--- src/rtl/counter_pkg.sv ---
// Shared types and constants for the parameterised up/down counter.
// Provides the boundary mode enum, width limits and prescaler sizing helper.
package counter_pkg;

    typedef enum logic {
        MODE_WRAP = 1'b0,
        MODE_SAT  = 1'b1
    } cnt_mode_e;

    localparam int CNT_MAX_WIDTH = 32;
    localparam int PSC_MAX       = 256;

    // Bits needed to hold 0..p-1, never less than one.
    function automatic int psc_width(input int p);
        return (p > 1) ? $clog2(p) : 1;
    endfunction

endpackage

--- src/rtl/cnt_prescaler.sv ---
// Divides enabled cycles by PRESCALE and flags the cycle on which a count step occurs.
// Ports: clk, reset (async high), enable (advance), clr (sync clear), step (comb. strobe).
module cnt_prescaler
    import counter_pkg::*;
#(
    parameter int PRESCALE = 1
) (
    input  logic clk,
    input  logic reset,
    input  logic enable,
    input  logic clr,
    output logic step
);

    localparam int            PW   = psc_width(PRESCALE);
    localparam logic [PW-1:0] LAST = PW'(PRESCALE - 1);

    logic [PW-1:0] psc_q;
    logic [PW-1:0] psc_d;
    logic          at_last;

    assign at_last = (psc_q == LAST);

    // A clear (load) always beats a step on the same edge.
    assign step = enable & ~clr & at_last;

    always_comb begin
        psc_d = psc_q;
        if (clr) begin
            psc_d = '0;
        end else if (enable) begin
            psc_d = at_last ? '0 : psc_q + PW'(1);
        end
    end

    always_ff @(posedge clk or posedge reset) begin
        if (reset) begin
            psc_q <= '0;
        end else begin
            psc_q <= psc_d;
        end
    end

endmodule

--- src/rtl/param_counter.sv ---
// Prescaled up/down counter with wrap or saturate boundary, load, tc pulse and sticky ovf.
// Ports: clk, reset (async high), enable, up_dn, load, load_val -> cnt, tc, ovf (registered).
module param_counter
    import counter_pkg::*;
#(
    parameter int              WIDTH    = 8,
    parameter longint unsigned MAX_VAL  = (64'd1 << WIDTH) - 64'd1,
    parameter cnt_mode_e       MODE     = MODE_WRAP,
    parameter int              PRESCALE = 1
) (
    input  logic             clk,
    input  logic             reset,
    input  logic             enable,
    input  logic             up_dn,
    input  logic             load,
    input  logic [WIDTH-1:0] load_val,
    output logic [WIDTH-1:0] cnt,
    output logic             tc,
    output logic             ovf
);

    if (WIDTH < 2 || WIDTH > CNT_MAX_WIDTH) begin : g_bad_width
        $fatal(1, "param_counter: WIDTH %0d outside 2..32", WIDTH);
    end

    if (MAX_VAL < 64'd1 || MAX_VAL > ((64'd1 << WIDTH) - 64'd1)) begin : g_bad_max
        $fatal(1, "param_counter: MAX_VAL %0d illegal", MAX_VAL);
    end

    if (PRESCALE < 1 || PRESCALE > PSC_MAX) begin : g_bad_psc
        $fatal(1, "param_counter: PRESCALE %0d outside 1..256", PRESCALE);
    end

    localparam logic [WIDTH-1:0] MAXV = MAX_VAL[WIDTH-1:0];
    localparam logic             SAT  = (MODE == MODE_SAT);

    logic [WIDTH-1:0] cnt_q;
    logic [WIDTH-1:0] cnt_d;
    logic             tc_q;
    logic             tc_d;
    logic             ovf_q;
    logic             ovf_d;
    logic             step;

    cnt_prescaler #(
        .PRESCALE (PRESCALE)
    ) u_psc (
        .clk    (clk),
        .reset  (reset),
        .enable (enable),
        .clr    (load),
        .step   (step)
    );

    always_comb begin
        cnt_d = cnt_q;
        tc_d  = 1'b0;
        ovf_d = ovf_q;
        if (load) begin
            cnt_d = (load_val > MAXV) ? MAXV : load_val;
            ovf_d = 1'b0;
        end else if (step) begin
            if (up_dn) begin
                if (cnt_q == MAXV) begin
                    cnt_d = SAT ? MAXV : '0;
                    tc_d  = 1'b1;
                    ovf_d = 1'b1;
                end else begin
                    cnt_d = cnt_q + WIDTH'(1);
                end
            end else begin
                if (cnt_q == '0) begin
                    cnt_d = SAT ? '0 : MAXV;
                    tc_d  = 1'b1;
                    ovf_d = 1'b1;
                end else begin
                    cnt_d = cnt_q - WIDTH'(1);
                end
            end
        end
    end

    always_ff @(posedge clk or posedge reset) begin
        if (reset) begin
            cnt_q <= '0;
            tc_q  <= 1'b0;
            ovf_q <= 1'b0;
        end else begin
            cnt_q <= cnt_d;
            tc_q  <= tc_d;
            ovf_q <= ovf_d;
        end
    end

    assign cnt = cnt_q;
    assign tc  = tc_q;
    assign ovf = ovf_q;

endmodule

--- config.mk ---
export PLATFORM = ihp-sg13g2
export DESIGN_NAME = param_counter
export DESIGN_NICKNAME = d
export VERILOG_FILES = /design/src/rtl/counter_pkg.sv /design/src/rtl/cnt_prescaler.sv /design/src/rtl/param_counter.sv
export SDC_FILE = /design/constraint.sdc
export NUM_CORES = 1
export LEC_CHECK = 0
export ABC_CLOCK_PERIOD_IN_PS = 1150
export BUFFER_PORTS_ARGS = -buffer_cell sg13g2_buf_2
export CAP_MARGIN = 40
export CORE_AREA = 18 18 81 84
export CTS_CLUSTER_SIZE = 6
export DETAILED_ROUTE_END_ITERATION = 8
export DIE_AREA = 0 0 99 102
export PLACE_DENSITY = 0.63
export SLEW_MARGIN = 20
export SYNTH_ARGS = -nofsm -noshare
export SYNTH_HDL_FRONTEND = slang
export SYNTH_SLANG_ARGS = --single-unit
--- constraint.sdc ---
create_clock -name clk -period 1.15 [get_ports clk]
set_clock_uncertainty 0.1 [all_clocks]
set_input_delay 0.23 -clock clk [delete_from_list [all_inputs] [get_ports clk]]
set_output_delay 0.23 -clock clk [all_outputs]
set_load 0.02 [all_outputs]
--- ihp-sg13g2_excerpts/config.mk ---
# From ihp-sg13g2/config.mk (excerpt)
# A value set with ?= is a default, which the design's own settings replace.
export DONT_USE_CELLS += \
sg13g2_lgcp_1 \
sg13g2_sighold \
sg13g2_slgcp_1 \
sg13g2_dfrbp_2
export IO_PLACER_V ?= Metal2
export IO_PLACER_H ?= Metal3
export MIN_ROUTING_LAYER    ?= Metal2
export MAX_ROUTING_LAYER    ?= Metal5
--- ihp-sg13g2_excerpts/tech.lef ---
# From ihp-sg13g2/lef/sg13g2_tech.lef (excerpt)
LAYER Metal2
  TYPE ROUTING ;
  DIRECTION VERTICAL ;
  PITCH 0.48 ;
  WIDTH 0.20 ;
END Metal2
LAYER Metal3
  TYPE ROUTING ;
  DIRECTION HORIZONTAL ;
  PITCH 0.42 ;
  WIDTH 0.20 ;
END Metal3
LAYER Metal4
  TYPE ROUTING ;
  DIRECTION VERTICAL ;
  PITCH 0.48 ;
  WIDTH 0.20 ;
END Metal4
LAYER Metal5
  TYPE ROUTING ;
  DIRECTION HORIZONTAL ;
  PITCH 0.42 ;
  WIDTH 0.20 ;
END Metal5
# From ihp-sg13g2/lef/sg13g2_stdcell.lef (excerpt)
SITE CoreSite
  CLASS CORE ;
  SIZE 0.48 BY 3.78 ;
END CoreSite
--- ihp-sg13g2_excerpts/setRC.tcl ---
# From ihp-sg13g2/setRC.tcl (excerpt)
# kohm/um and pF/um, for estimates until the routed wires are extracted.
set_layer_rc -layer Metal2 -resistance 2.53519E-03 -capacitance 1.69121E-04
set_layer_rc -layer Metal3 -resistance 1.54329E-03 -capacitance 1.82832E-04
set_layer_rc -layer Metal4 -resistance 6.31424E-04 -capacitance 1.66454E-04
set_layer_rc -layer Metal5 -resistance 6.84051E-04 -capacitance 8.57431E-05
set_wire_rc -signal -resistance 2.07259E-03 -capacitance 1.73072E-04
set_wire_rc -clock -resistance 2.48603E-03 -capacitance 1.44812E-04
--- ihp-sg13g2_excerpts/cells.lib ---
/* Parts of the Liberty data used for synthesis and timing (excerpt, values as in the source).
   Cells: for some kinds of gate, the type with the most instances after synthesis of run 1. Some
   cells of the worst setup path after synthesis of run 1 are included. Some of that path's arcs
   have their delay table, in full. Further tables are examples, with their first few index points
   only. Everything else is left out. */
/* ihp-sg13g2/lib/sg13g2_stdcell_typ_1p20V_25C.lib */
library (sg13g2_stdcell_typ_1p20V_25C) {
  delay_model : table_lookup;
  capacitive_load_unit (1,pf);
  leakage_power_unit : "1pW";
  time_unit : "1ns";
  voltage_unit : "1V";
  nom_temperature : 25;
  nom_voltage : 1.2;
  operating_conditions (sg13g2_stdcell_typ_1p20V_25C) {
    process : 1;
    temperature : 25;
    voltage : 1.2;
  }
  lu_table_template (TIMING_DELAY_7x7ds1) {
    variable_1 : input_net_transition;
    variable_2 : total_output_net_capacitance;
  }
  power_lut_template (passive_POWER_7x1ds1) {
    variable_1 : input_transition_time;
  }
  cell (sg13g2_a21oi_2) {
    area : 14.5152;
    pin (Y) {
      direction : "output";
      function : "!((A1*A2)+B1)";
      timing () {
        related_pin : "A2";
        timing_sense : negative_unate;
        timing_type : combinational;
        cell_rise (TIMING_DELAY_7x7ds1) {
          index_1 ("0.0186, 0.0966, 0.174, 0.3294, 0.6408, 1.263, 2.5074");
          index_2 ("0.001, 0.0468, 0.078, 0.1296, 0.216, 0.36, 0.6");
          values ( \
            "0.0509954, 0.185723, 0.276053, 0.425305, 0.674506, 1.09062, 1.78287", \
            "0.0785486, 0.218856, 0.309313, 0.458601, 0.708429, 1.12431, 1.81796", \
            "0.0945351, 0.246691, 0.338073, 0.487466, 0.737381, 1.15398, 1.84574", \
            "0.115043, 0.29586, 0.39299, 0.545452, 0.796008, 1.21197, 1.90491", \
            "0.139365, 0.374467, 0.487033, 0.653668, 0.913164, 1.33236, 2.02566", \
            "0.166534, 0.485578, 0.62723, 0.82579, 1.11708, 1.55978, 2.26214", \
            "0.203125, 0.633946, 0.824522, 1.08217, 1.43557, 1.9471, 2.70491" \
          );
        }
      }
    }
    pin (A1) {
      direction : "input";
      capacitance : 0.00581304;
    }
    pin (A2) {
      direction : "input";
      capacitance : 0.00608028;
    }
    pin (B1) {
      direction : "input";
      capacitance : 0.00564011;
    }
  }
  cell (sg13g2_buf_1) {
    area : 7.2576;
    pin (X) {
      direction : "output";
      function : "A";
      timing () {
        related_pin : "A";
        timing_sense : positive_unate;
        timing_type : combinational;
        cell_rise (TIMING_DELAY_7x7ds1) {
          index_1 ("0.0186, 0.0966, 0.174, 0.3294, 0.6408, 1.263, 2.5074");
          index_2 ("0.001, 0.0234, 0.039, 0.0648, 0.108, 0.18, 0.3");
          values ( \
            "0.0497009, 0.115315, 0.158891, 0.230819, 0.350969, 0.551218, 0.884669", \
            "0.0829743, 0.149228, 0.192875, 0.26469, 0.385024, 0.585176, 0.91895", \
            "0.103788, 0.170779, 0.214343, 0.286279, 0.406452, 0.606907, 0.940268", \
            "0.132908, 0.202704, 0.246186, 0.317797, 0.437829, 0.63809, 0.971759", \
            "0.172056, 0.249008, 0.292117, 0.363637, 0.483223, 0.683356, 1.01661", \
            "0.224761, 0.315172, 0.358203, 0.429152, 0.5489, 0.747993, 1.08054", \
            "0.295565, 0.406667, 0.45348, 0.525325, 0.64542, 0.845755, 1.1786" \
          );
        }
      }
    }
    pin (A) {
      direction : "input";
      capacitance : 0.00226339;
    }
  }
  cell (sg13g2_dfrbpq_1) {
    area : 48.9888;
    cell_leakage_power : 510.516;
    pin (Q) {
      direction : "output";
      function : "IQ";
    }
    pin (CLK) {
      direction : "input";
      capacitance : 0.00276968;
      internal_power () {
        rise_power (passive_POWER_7x1ds1) {
          index_1 ("0.0186, 0.0966");
          values ( \
            "0.0110468, 0.0106605" \
          );
        }
      }
    }
    pin (D) {
      direction : "input";
      capacitance : 0.00141962;
    }
    pin (RESET_B) {
      direction : "input";
      capacitance : 0.00508666;
    }
    ff (IQ,IQN) {
      clear : "RESET_B'";
      clocked_on : "CLK";
      next_state : "D";
    }
  }
  cell (sg13g2_nand2_1) {
    area : 7.2576;
    cell_leakage_power : 81.2456;
    pin (Y) {
      direction : "output";
      function : "!(A*B)";
    }
    pin (A) {
      direction : "input";
      capacitance : 0.00288593;
    }
    pin (B) {
      direction : "input";
      capacitance : 0.00297812;
    }
  }
  cell (sg13g2_o21ai_1) {
    area : 9.072;
    cell_leakage_power : 126.64;
    pin (Y) {
      direction : "output";
      function : "!((A1+A2)*B1)";
    }
    pin (A1) {
      direction : "input";
      capacitance : 0.00337155;
    }
    pin (A2) {
      direction : "input";
      capacitance : 0.0033406;
    }
    pin (B1) {
      direction : "input";
      capacitance : 0.00320963;
    }
  }
}
# Use of the excerpt's cells after synthesis of run 1
# cell count total_area_um2
set synth_cells_by_type {}
lappend synth_cells_by_type {dfrbpq_1 10 489.9}
lappend synth_cells_by_type {nand2_1 7 50.8}
lappend synth_cells_by_type {o21ai_1 6 54.4}
lappend synth_cells_by_type {buf_1 4 29.0}
lappend synth_cells_by_type {a21oi_2 1 14.5}
lappend synth_cells_by_type {{types not in the excerpt (19)} 47 535.1}
lappend synth_cells_by_type {total 75 1173.7}

# Worst setup path after synthesis of run 1, arc by arc
# OpenSTA, ideal clock, no wires.
dict set report synth_launch {
  kind {reg-to-reg}
  launch_clock_arrival_ns 0.0000
}
# cell arc edge_in_out in_slew_ns fanout load_pF cell_delay_ns
set synth_arcs {}
lappend synth_arcs {dfrbpq_1 CLK->Q rise->rise 0.0000 7 0.0450 0.2725}
lappend synth_arcs {and4_1 A->X rise->rise 0.1897 1 0.0023 0.1771}
lappend synth_arcs {buf_1 A->X rise->rise 0.0398 6 0.0189 0.1113}
lappend synth_arcs {nand4_1 B->Y rise->fall 0.0860 1 0.0028 0.1087}
lappend synth_arcs {mux2_1 A1->X fall->fall 0.0768 2 0.0088 0.1470}
lappend synth_arcs {a21oi_2 A2->Y fall->rise 0.0530 1 0.0014 0.0644}
dict set report synth_path_end {
  arrival_ns 0.8810
  t_required_ns 0.9253
  setup_slack_ns 0.0444
}

==> results of run 1 <==
per-stage QoR:
step	worst slack (ps)	util, %	hold WS [ps]	instance area, um^2
after floorplan	44.4	-	229	1170
after global placement	46.1	36.2	182	1450
after detailed placement	30.6	36.3	185	1460
after CTS	75.0	37.0	124	1480
after global routing	24.4	37.2	129	1490
final	86.2	37.2	128	1490
area by class of cell:
cell class | instances | area, um^2
fillers | 273 | 2520
multi-input cells | 57 | 630
flip-flops and latches | 10 | 490
repair buffers | 37 | 330
clock buffers | 3 | 27.2
inverters | 3 | 16.3
final timing paths:
path	from	depth (start not counted)	slack, ps	end
setup / recovery	cnt[2]	4	90	ovf
hold / removal	load_val[1]	3	130	cnt[1]
setup reg to reg	cnt[2]	4	90	ovf
hold reg to reg	ovf	2	200	ovf
max in group asynchronous	reset	3	480	cnt[5]
min in group asynchronous	reset	2	280	ovf
synthesized netlist by cell type:
cell type | number | area, um^2
sg13g2_a21oi_2 | 1 | 14.5
sg13g2_a22oi_1 | 5 | 54.2
sg13g2_and2_1 | 3 | 27.2
sg13g2_and3_1 | 2 | 25.4
sg13g2_and4_1 | 2 | 29.0
sg13g2_buf_1 | 4 | 29.0
sg13g2_buf_2 | 1 | 9.07
sg13g2_dfrbpq_1 | 10 | 490
sg13g2_inv_1 | 3 | 16.3
sg13g2_mux2_1 | 3 | 54.4
sg13g2_nand2_1 | 7 | 50.8
sg13g2_nand2b_1 | 1 | 9.07
sg13g2_nand3_1 | 2 | 18.1
sg13g2_nand3b_1 | 1 | 12.7
sg13g2_nand4_1 | 3 | 32.7
sg13g2_nor2_1 | 4 | 29.0
sg13g2_nor2b_1 | 4 | 36.3
sg13g2_nor3_1 | 2 | 18.1
sg13g2_nor4_1 | 1 | 10.9
sg13g2_nor4_2 | 1 | 21.8
sg13g2_o21ai_1 | 6 | 54.4
sg13g2_or4_1 | 3 | 43.5
sg13g2_xnor2_1 | 4 | 58.1
sg13g2_xor2_1 | 2 | 29.0
registers in the layout (all words and copies together) (netlist names):
signal	cells
cnt	8
ovf	1
tc	1
cells by family (layout without fill, tap and decap cells):
family / after synthesis / count (layout)
and+or+nand+nor: 36 / 36
xor gates and xnor gates: 6 / 6
DFF: 10 / 10
AOI/OAI and AO/OA: 12 / 12
muxes: 3 / 3
buffers and inverters: 8 / 43
report_power, final:
part	switching [W]	total (W)	internal [W]
Sequential	0.0000330	0.000541	0.000508
Clock	0.0000790	0.000131	0.0000522
Combinational	0.0000979	0.000191	0.0000935
Total	0.000210	0.000863	0.000653
cell usage in the layout (no fill, tap or decap), types with 2 or more instances in the layout:
master and n:
sg13g2_nor2b_1 4, sg13g2_inv_1 3, sg13g2_and2_1 3, sg13g2_and4_1 2
sg13g2_and3_1 2, sg13g2_mux2_1 3, sg13g2_o21ai_1 6, sg13g2_xnor2_1 4
sg13g2_xor2_1 2, sg13g2_nand4_1 3, sg13g2_or4_1 3, sg13g2_buf_1 11
sg13g2_nand3_1 2, sg13g2_nor2_1 4, sg13g2_dfrbpq_1 10, sg13g2_a22oi_1 5
sg13g2_buf_2 28, sg13g2_nand2_1 7, sg13g2_nor3_1 2
layer usage:
layer / global-route usage (%) / vias to the layer above
Metal5: 0 / -
Metal4: 0 / 0
Metal3: 5.65 / 12
Metal2: 8.74 / 279
Metal1: - / 347
worst max-delay path, cell delays in order (launching register included):
cell             delay, ps
sg13g2_dfrbpq_1        230
sg13g2_and4_1          250
sg13g2_nand4_1         140
sg13g2_mux2_1          160
sg13g2_a21oi_2          70
==> out/qor.txt, run 1 <==
fraction of the mapped netlist area in simple logic gates -> 31.1%
uppermost signal routing layer after detailed routing -> Metal4
number of I/O port buffers -> 22
library cell used as clock root buffer -> sg13g2_buf_2
buffer levels on the longest clock path -> 2
critical path endpoint category -> flop
maximum number of pins on one net before global-route repair -> 9
startpoint kind of the worst setup timing path -> flop
Metal2 wire length -> 1.35 mm
synthesis warning total -> 1
vias in the first global route -> 645
Placed Cells -> 106
slew at the pin closest to its max-slew limit -> 158 ps
proportion of synthesized chip area in sequential cells -> 41.7%
crit path time final -> 1060 ps
peak supply drop -> 1.71 mV
Final #Nets -> 125
Final Hold Violating Endpoints -> 0
Slew headroom -> 93.7%
first-pass GRT wire length -> 3.93 mm
cts bufs inserted -> 3
buffers inserted during post-CTS setup optimization -> 0
count of cell types in the netlist -> 24
overall power -> 0.000863 W
number of clock sinks seen by CTS -> 10
Initial Utilization -> 29.3%
TritonCTS clock tree -> built
Die Width -> 99 um
unrepaired setup endpoints after global routing -> false
syn_nets -> 88
area of the die -> 10,100 um^2
clock slew at the register clock pins of the worst setup and hold paths -> 60 ps
area of the core -> 4010 um^2
critical path data arrival time -> 1020 ps
number of max-fanout violations in the final report -> 0
portion of netlist area occupied by mux cells -> 4.64%
number of H-tree levels -> 1
routability congestion estimate -> 0.456
initial antenna violation count -> 0
DRC marker count from the first detailed-route iteration -> 55
mean post-synth cell area -> 15.7 um^2
synthesized-area fraction occupied by xor and xnor cells -> 7.42%
residual DRC count -> 0
insertion delay of the later-clocked pin in the worst-skew pair -> 160 ps
Resized Gates After CTS -> 0
Max-Cap Viols -> 0
routed vias/inst -> 5.80
routed length on Metal4 -> 32 um
Well Taps -> 0
total routed wirelength -> 2.48 mm
diodes inserted -> 0
setup TNS after final layout -> 0 ps
number of buffers added to fix hold violations after cts -> 0
count of non-filler cells in the finished layout -> 110
dpl hpwl -> 2.02 mm
DRT antenna net count -> 0
highest attainable clock frequency -> 940 MHz
leakage power -> 163 nW
FF+latch count, synth -> 10
status -> completed
overall routing resource usage -> 3.53%
vertical die dimension -> 102 um
synth-to-layout area growth -> 27.2%
setup violation total in the final timing report -> 0
cell area after technology mapping -> 1170 um^2
number of ports placed on the die boundary -> 23
required time at the endpoint of the critical path -> 1100 ps
Pre-antenna DRT Iters -> 4
ratio of cells with drive above 1 in the final layout -> 28.2%
synthesized instance count -> 75
main combinational cell family by area after synthesis -> simple AND/OR/NAND/NOR gates
row count -> 17
critical path fanouts, max -> 6
average wire length per cell after detail routing -> 22.6 um
Hold/Removal Path Class -> primary input to flop
part of the cycle the worst path needs -> 92.5%
Pwr Density -> 578 nW/um^2
overall overflow remaining after global route -> 0
Setup Crit Path Kind -> flop to flop
total vias in the final route -> 638
Metal3 routed WL -> 1.10 mm
max-slew violation count -> 0
compound-cell area share of the yosys netlist -> 10.5%
(Power assumes the default switching activity.)
==> run 2, diff against run 1 <==
--- a/config.mk
+++ b/config.mk
@@ -5,7 +5,7 @@
 export SDC_FILE = /design/constraint.sdc
 export NUM_CORES = 1
 export LEC_CHECK = 0
-export ABC_CLOCK_PERIOD_IN_PS = 1150
+export ABC_CLOCK_PERIOD_IN_PS = 1400
 export BUFFER_PORTS_ARGS = -buffer_cell sg13g2_buf_2
 export CAP_MARGIN = 40
 export CORE_AREA = 18 18 81 84
==> constraint.sdc (replaced) <==
create_clock -name clk -period 1.4 [get_ports clk]
set_clock_uncertainty 0.1 [all_clocks]
set_input_delay 0.28 -clock clk [delete_from_list [all_inputs] [get_ports clk]]
set_output_delay 0.28 -clock clk [all_outputs]
set_load 0.02 [all_outputs]
==> run 2 against run 1 <==
- first-iteration DRC count fell by 24%
- sequential share of layout area rose by 2.0 points
- final area fell by 5.7%
- critical endpoint unchanged
- register-to-register slack improved by 180 ps
- critical path type unchanged
- hold slack improved by 48 ps
- power fell by 20%
- final cell count fell by 8.2%
==> out/qor.txt, run 2 (synthesis gave the netlist of run 1 again) <==
number of I/O port buffers -> 22 (unchanged)
Setup Crit Path Kind -> flop to flop (unchanged)
peak supply drop -> 1.68 mV (was 1.71 mV)
setup violation total in the final timing report -> 0 (unchanged)
critical path data arrival time -> 1080 ps (was 1020 ps)
DRC marker count from the first detailed-route iteration -> 42 (was 55)
DRT antenna net count -> 0 (unchanged)
Final Hold Violating Endpoints -> 0 (unchanged)
overall routing resource usage -> 3.48% (was 3.53%)
critical path fanouts, max -> 7 (was 6)
number of buffers added to fix hold violations after cts -> 0 (unchanged)
buffer levels on the longest clock path -> 2 (unchanged)
area of the core -> 4010 um^2 (unchanged)
number of ports placed on the die boundary -> 23 (unchanged)
startpoint kind of the worst setup timing path -> flop (unchanged)
Max-Cap Viols -> 0 (unchanged)
Initial Utilization -> 29.3% (unchanged)
crit path time final -> 1130 ps (was 1060 ps)
Pre-antenna DRT Iters -> 4 (unchanged)
number of clock sinks seen by CTS -> 10 (unchanged)
most frequent cells in the layout -> sg13g2_buf_2, sg13g2_dfrbpq_1, sg13g2_nand2_1, sg13g2_o21ai_1 (was sg13g2_buf_2, sg13g2_buf_1, sg13g2_dfrbpq_1, sg13g2_nand2_1, sg13g2_o21ai_1)
total routed wirelength -> 2.42 mm (was 2.48 mm)
ratio of cells with drive above 1 in the final layout -> 27.7% (was 28.2%)
first-pass GRT wire length -> 3.88 mm (was 3.93 mm)
required time at the endpoint of the critical path -> 1350 ps (was 1100 ps)
synth-to-layout area growth -> 19.9% (was 27.2%)
diodes inserted -> 0 (unchanged)
Die Width -> 99 um (unchanged)
max FFs per register -> 8 (unchanged)
setup TNS after final layout -> 0 ps (unchanged)
overall power -> 0.000691 W (was 0.000863 W)
leakage power -> 165 nW (was 163 nW)
maximum number of pins on one net before global-route repair -> 9 (unchanged)
number of max-fanout violations in the final report -> 0 (unchanged)
row count -> 17 (unchanged)
CP Cell Sequence -> nor4_2 -> nand4_1 -> mux2_1 -> a21oi_2 (was and4_1 -> nand4_1 -> mux2_1 -> a21oi_2)
average wire length per cell after detail routing -> 23.9 um (was 22.6 um)
max-slew violation count -> 0 (unchanged)
clock slew at the register clock pins of the worst setup and hold paths -> 60 ps (about the same)
library cell used as clock root buffer -> sg13g2_buf_2 (unchanged)
Resized Gates After CTS -> 0 (unchanged)
critical path endpoint category -> flop (unchanged)
dpl hpwl -> 1.96 mm (was 2.02 mm)
vias in the first global route -> 611 (was 645)
insertion delay of the later-clocked pin in the worst-skew pair -> 160 ps (about the same)
highest attainable clock frequency -> 883 MHz (was 940 MHz)
initial antenna violation count -> 0 (unchanged)
Pwr Density -> 491 nW/um^2 (was 578 nW/um^2)
slew at the pin closest to its max-slew limit -> 258 ps (was 158 ps)
part of the cycle the worst path needs -> 80.9% (was 92.5%)
final-layout worst hold slack -> 176 ps (was 128 ps)
vertical die dimension -> 102 um (unchanged)
Core Util, Final -> 35.1% (was 37.2%)
TritonCTS clock tree -> built (unchanged)
routability congestion estimate -> 0.456 (unchanged)
Slew headroom -> 89.7% (was 93.7%)
unrepaired setup endpoints after global routing -> false (unchanged)
routed vias/inst -> 5.91 (was 5.80)
residual DRC count -> 0 (unchanged)
most common cell after layout, fill and taps aside -> sg13g2_buf_2 (unchanged)
status -> completed (unchanged)
slowest stage delay, CP -> 280 ps (was 250 ps)
number of H-tree levels -> 1 (unchanged)
Final #Nets -> 116 (was 125)
cts bufs inserted -> 3 (unchanged)
overall overflow remaining after global route -> 0 (unchanged)
Well Taps -> 0 (unchanged)
CP max-delay cell -> sg13g2_nor4_2 (was sg13g2_and4_1)
Hold/Removal Path Class -> primary input to flop (unchanged)
buffers inserted during post-CTS setup optimization -> 0 (unchanged)
total vias in the final route -> 597 (was 638)
area of the die -> 10,100 um^2 (unchanged)
==> run 2: where the power goes <==
group / switching (W) / internal [W]
Clock: 0.0000601 / 0.0000427
Sequential: 0.0000312 / 0.000417
Combinational: 0.0000715 / 0.0000679
Total: 0.000163 / 0.000528
==> run 2: through the flow <==
step / setup slack [ps] / instances / area (um^2)
after global placement: 229 / 98 / 1380
final: 268 / 101 / 1410
after floorplan: 294 / 75 / 1170
after detailed placement: 203 / 98 / 1380
after CTS: 250 / 101 / 1410
after global routing: 150 / 101 / 1410
==> run 2: path summary, 6_finish.rpt <==
| check | start | endpoint | slack, ps | cells past startpoint |
|---|---|---|---|---|
| max | cnt[0] | ovf | 270 | 4 |
| min in group asynchronous | reset | cnt[6] | 350 | 2 |
| max in group asynchronous | reset | cnt[2] | 630 | 3 |
| min reg2reg | ovf | ovf | 210 | 2 |
| max reg2reg | cnt[0] | ovf | 270 | 4 |
| min | load_val[3] | cnt[3] | 180 | 3 |
==> run 2: cell type report <==
cell class,count,area (um^2)
multi-input combinational,57,630
sequential,10,490
fill,280,2600
inverter,3,16.3
clock buffer,3,27.2
timing repair buffer,28,245
==> run 2: worst max-delay path: cells and delay by family, from the launching register on <==
family,cells,cell delay [ps]
multiplexers,1,170
flip-flops,1,260
AND/OR/NAND/NOR,2,420
AO/OA/AOI/OAI,1,70
==> run 2: per-layer routing <==
metal	track usage (%)	wire, um	vias up
Metal3	5.09	1040	8
Metal4	0	35	0
Metal5	0	0	-
Metal2	9.26	1340	263
Metal1	-	-	326
==> run 3, diff against run 2 <==
--- a/config.mk
+++ b/config.mk
@@ -5,14 +5,15 @@
 export SDC_FILE = /design/constraint.sdc
 export NUM_CORES = 1
 export LEC_CHECK = 0
-export ABC_CLOCK_PERIOD_IN_PS = 1400
+export ABC_AREA = 1
+export ABC_CLOCK_PERIOD_IN_PS = 930
 export BUFFER_PORTS_ARGS = -buffer_cell sg13g2_buf_2
 export CAP_MARGIN = 40
 export CORE_AREA = 18 18 81 84
 export CTS_CLUSTER_SIZE = 6
 export DETAILED_ROUTE_END_ITERATION = 8
 export DIE_AREA = 0 0 99 102
-export PLACE_DENSITY = 0.63
+export PLACE_DENSITY = 0.64
 export SLEW_MARGIN = 20
 export SYNTH_ARGS = -nofsm -noshare
 export SYNTH_HDL_FRONTEND = slang
==> constraint.sdc (replaced) <==
create_clock -name clk -period 0.93 [get_ports clk]
set_clock_uncertainty 0.1 [all_clocks]
set_input_delay 0.186 -clock clk [delete_from_list [all_inputs] [get_ports clk]]
set_output_delay 0.186 -clock clk [all_outputs]
set_load 0.02 [all_outputs]
==> run 3 against run 2 <==
- hold slack got worse by 59 ps
- fmax increased by 8.1%
- the flow now finishes with violations (negative setup slack)
- final cell count grew 39%
- register-to-register slack got worse by 390 ps
- area after synthesis is 1.9% lower
- sequential cell count unchanged
- largest cell class unchanged
- critical path type unchanged
- routed wire length grew 11%
- combinational power grew 88%
- via count grew 17%
- count of clock-buffer cells in the layout grew 1
- die area unchanged
- critical path depth rose by 3
==> out/qor.txt, run 3 <==
row count -> 17 (unchanged)
most frequent cell on the critical path -> sg13g2_o21ai_1
total routed wirelength -> 2.68 mm (was 2.42 mm)
Buf+Inv Stages, Crit Path -> 2 (was 0)
proportion of synthesized chip area in sequential cells -> 42.5% (was 41.7%)
final-layout worst hold slack -> 117 ps (was 176 ps)
count of cell types in the netlist -> 18 (was 24)
most common flop cell mapped by yosys -> sg13g2_dfrbpq_1 (unchanged)
initial antenna violation count -> 0 (unchanged)
dpl hpwl -> 2.25 mm (was 1.96 mm)
required time at the endpoint of the critical path -> 870 ps (was 1350 ps)
CP Cell Sequence -> nor2_2 -> nand3_1 -> buf_2 -> inv_2 -> o21ai_1 -> xor2_1 -> o21ai_1 (was nor4_2 -> nand4_1 -> mux2_1 -> a21oi_2)
violated checks -> negative setup slack
number of ports placed on the die boundary -> 23 (unchanged)
Core Util, Final -> 41.6% (was 35.1%)
area leader, netlist -> sg13g2_dfrbpq_1 (unchanged)
most frequent cells in the layout -> sg13g2_buf_2, sg13g2_buf_1, sg13g2_nand2_1, sg13g2_nand3_1 (was sg13g2_buf_2, sg13g2_dfrbpq_1, sg13g2_nand2_1, sg13g2_o21ai_1)
library cell used as clock root buffer -> sg13g2_buf_2 (unchanged)
FF+latch count, synth -> 10 (unchanged)
part of the cycle the worst path needs -> 113% (was 80.9%)
Setup Crit Path Kind -> flop to flop (unchanged)
max FFs per register -> 8 (unchanged)
Post-Place Cell Area -> 1560 um^2 (was 1380 um^2)
Well Taps -> 0 (unchanged)
synthesis warning total -> 1 (unchanged)
syn_nets -> 101 (was 88)
first-pass GRT wire length -> 4.45 mm (was 3.88 mm)
max-slew violation count -> 0 (unchanged)
average wire length per cell after detail routing -> 19.2 um (was 23.9 um)
Final #Nets -> 154 (was 116)
Metal3 routed WL -> 1.15 mm (was 1.04 mm)
highest attainable clock frequency -> 954 MHz (was 883 MHz)
launch point of the worst path -> cnt[1] (was cnt[0])
Final Hold Violating Endpoints -> 0 (unchanged)
most frequent cell after synthesis -> sg13g2_nand2_1 (was sg13g2_dfrbpq_1)
startpoint kind of the worst setup timing path -> flop (unchanged)
slew at the pin closest to its max-slew limit -> 165 ps (was 258 ps)
synthesized instance count -> 88 (was 75)
area of the core -> 4010 um^2 (unchanged)
area of the die -> 10,100 um^2 (unchanged)
post-route worst setup slack -> -118 ps (was 268 ps)
number of clock sinks seen by CTS -> 10 (unchanged)
number of max-fanout violations in the final report -> 0 (unchanged)
residual DRC count -> 0 (unchanged)
Slew headroom -> 93.4% (was 89.7%)
number of H-tree levels -> 1 (unchanged)
mean post-synth cell area -> 13.1 um^2 (was 15.7 um^2)
critical path endpoint category -> flop (unchanged)
cell area after technology mapping -> 1150 um^2 (was 1170 um^2)
CP top delay family -> flip-flops (was simple AND/OR/NAND/NOR gates)
routed vias/inst -> 5.01 (was 5.91)
clock slew at the register clock pins of the worst setup and hold paths -> 60 ps (about the same)
overall overflow remaining after global route -> 0 (unchanged)
count of filler cells inserted in the layout -> 267 (was 280)
TritonCTS clock tree -> built (unchanged)
critical path data arrival time -> 980 ps (was 1080 ps)
leakage power -> 154 nW (was 165 nW)
maximum number of pins on one net before global-route repair -> 8 (was 9)
number of buffers added to fix hold violations after cts -> 0 (unchanged)
CP max-delay cell -> sg13g2_dfrbpq_2 (was sg13g2_nor4_2)
unrepaired setup endpoints after global routing -> true (was false)
commonest cells in the synthesized netlist -> sg13g2_nand2_1, sg13g2_nand3_1, sg13g2_dfrbpq_1, sg13g2_inv_1, sg13g2_o21ai_1 (was sg13g2_dfrbpq_1, sg13g2_nand2_1, sg13g2_o21ai_1)
status -> finished, violations left (was completed)
critical path fanouts, max -> 3 (was 7)
Metal2 wire length -> 1.47 mm (was 1.34 mm)
Initial Utilization -> 28.7% (was 29.3%)
most common cell after layout, fill and taps aside -> sg13g2_buf_2 (unchanged)
routability congestion estimate -> 0.453 (was 0.456)
diodes inserted -> 0 (unchanged)
worst hold start -> load_val[1] (was load_val[3])
DRC marker count from the first detailed-route iteration -> 33 (was 42)
cts bufs inserted -> 3 (unchanged)
peak supply drop -> 4.19 mV (was 1.68 mV)
largest cells by area after synthesis -> sg13g2_dfrbpq_1, sg13g2_nand2_1, sg13g2_nand3_1, sg13g2_o21ai_1, sg13g2_a22oi_1 (was sg13g2_dfrbpq_1, sg13g2_xnor2_1, sg13g2_mux2_1, sg13g2_o21ai_1, sg13g2_a22oi_1)
number of I/O port buffers -> 22 (unchanged)
insertion delay of the later-clocked pin in the worst-skew pair -> 160 ps (about the same)
Max-Cap Viols -> 0 (unchanged)
vertical die dimension -> 102 um (unchanged)
Critical R2R Launch -> cnt[1] (was cnt[0])
setup violation total in the final timing report -> 7 (was 0)
Pre-antenna DRT Iters -> 2 (was 4)
DRT antenna net count -> 0 (unchanged)
synth-to-layout area growth -> 44.9% (was 19.9%)
overall routing resource usage -> 3.97% (was 3.48%)
Die Width -> 99 um (unchanged)
post-synth top area share -> 42.5% (was 41.7%)
routed length on Metal4 -> 59 um (was 35 um)
buffer levels on the longest clock path -> 2 (unchanged)
crit path time final -> 1050 ps (was 1130 ps)
Pwr Density -> 656 nW/um^2 (was 491 nW/um^2)
slowest stage delay, CP -> 210 ps (was 280 ps)
vias in the first global route -> 743 (was 611)
total vias in the final route -> 701 (was 597)
post-layout instance area -> 1670 um^2 (was 1410 um^2)
ratio of cells with drive above 1 in the final layout -> 36.4% (was 27.7%)
Hold/Removal Path Class -> primary input to flop (unchanged)
## run 3: metal layers
metal | track usage [%] | part of all wire [%] | up-vias
Metal3 | 6.13 | 43 | 12
Metal1 | - | - | 403
Metal4 | 0 | 2.2 | 0
Metal5 | 0 | 0 | -
Metal2 | 10.2 | 55 | 286
## run 3: worst register-to-register path, stage delays in order, from the launching register on
cell	delay (ps)
sg13g2_dfrbpq_2	210
sg13g2_nor2_2	70
sg13g2_nand3_1	110
sg13g2_buf_2	110
sg13g2_inv_2	30
sg13g2_o21ai_1	70
sg13g2_xor2_1	110
sg13g2_o21ai_1	110
## run 3: where the power goes
group / switching [W] / total (W) / internal [W]
Combinational: 0.000137 / 0.000262 / 0.000125
Clock: 0.0000977 / 0.000174 / 0.0000764
Sequential: 0.0000273 / 0.000658 / 0.000631
## run 3: final cells by class
cell class / count / area (um^2) / area share, %
clock buffer: 4 / 34.5 / 2.07
inverter: 11 / 65.3 / 3.91
timing repair buffer: 49 / 443 / 26.5
multi-input combinational: 66 / 626 / 37.5
sequential: 10 / 501 / 30.0
## run 3: stage by stage
stage	std cells	total power, W	TNS (ps)	setup slack, ps
2_1_floorplan	88	0.000792	-271	-66.5
3_3_place_gp	134	0.000903	-705	-131
3_5_place_dp	134	0.000907	-787	-145
4_1_cts	139	0.00109	-566	-106
5_1_grt	140	0.00115	-1320	-209
6_report	140	0.00109	-623	-118
## run 3: repair_timing
action | in CTS | in global routing
pin swaps | 3 | 5
setup buffers | 1 | 1
resized for setup | 6 | 7
setup endpoints to repair | 8 | 11
## run 3: worst paths after layout
check / slack [ps] / to / depth (start not counted)
max: -120 / cnt[4] / 7
max in group asynchronous: 410 / cnt[7] / 3
max reg2reg: -120 / cnt[4] / 7
min: 120 / cnt[1] / 3
min in group asynchronous: 200 / cnt[4] / 2
min reg2reg: 210 / ovf / 2
## run 3: cells by family (layout without fill, tap and decap cells)
group                     Yosys count  after routing  share of synthesized area, %
AOI/OAI and AO/OA                  16             16                          13.5
buffers and inverters              12             64                          5.99
DFF                                10             10                          42.5
and+or+nand+nor                    46             46                          32.9
xor gates and xnor gates            4              4                          5.04
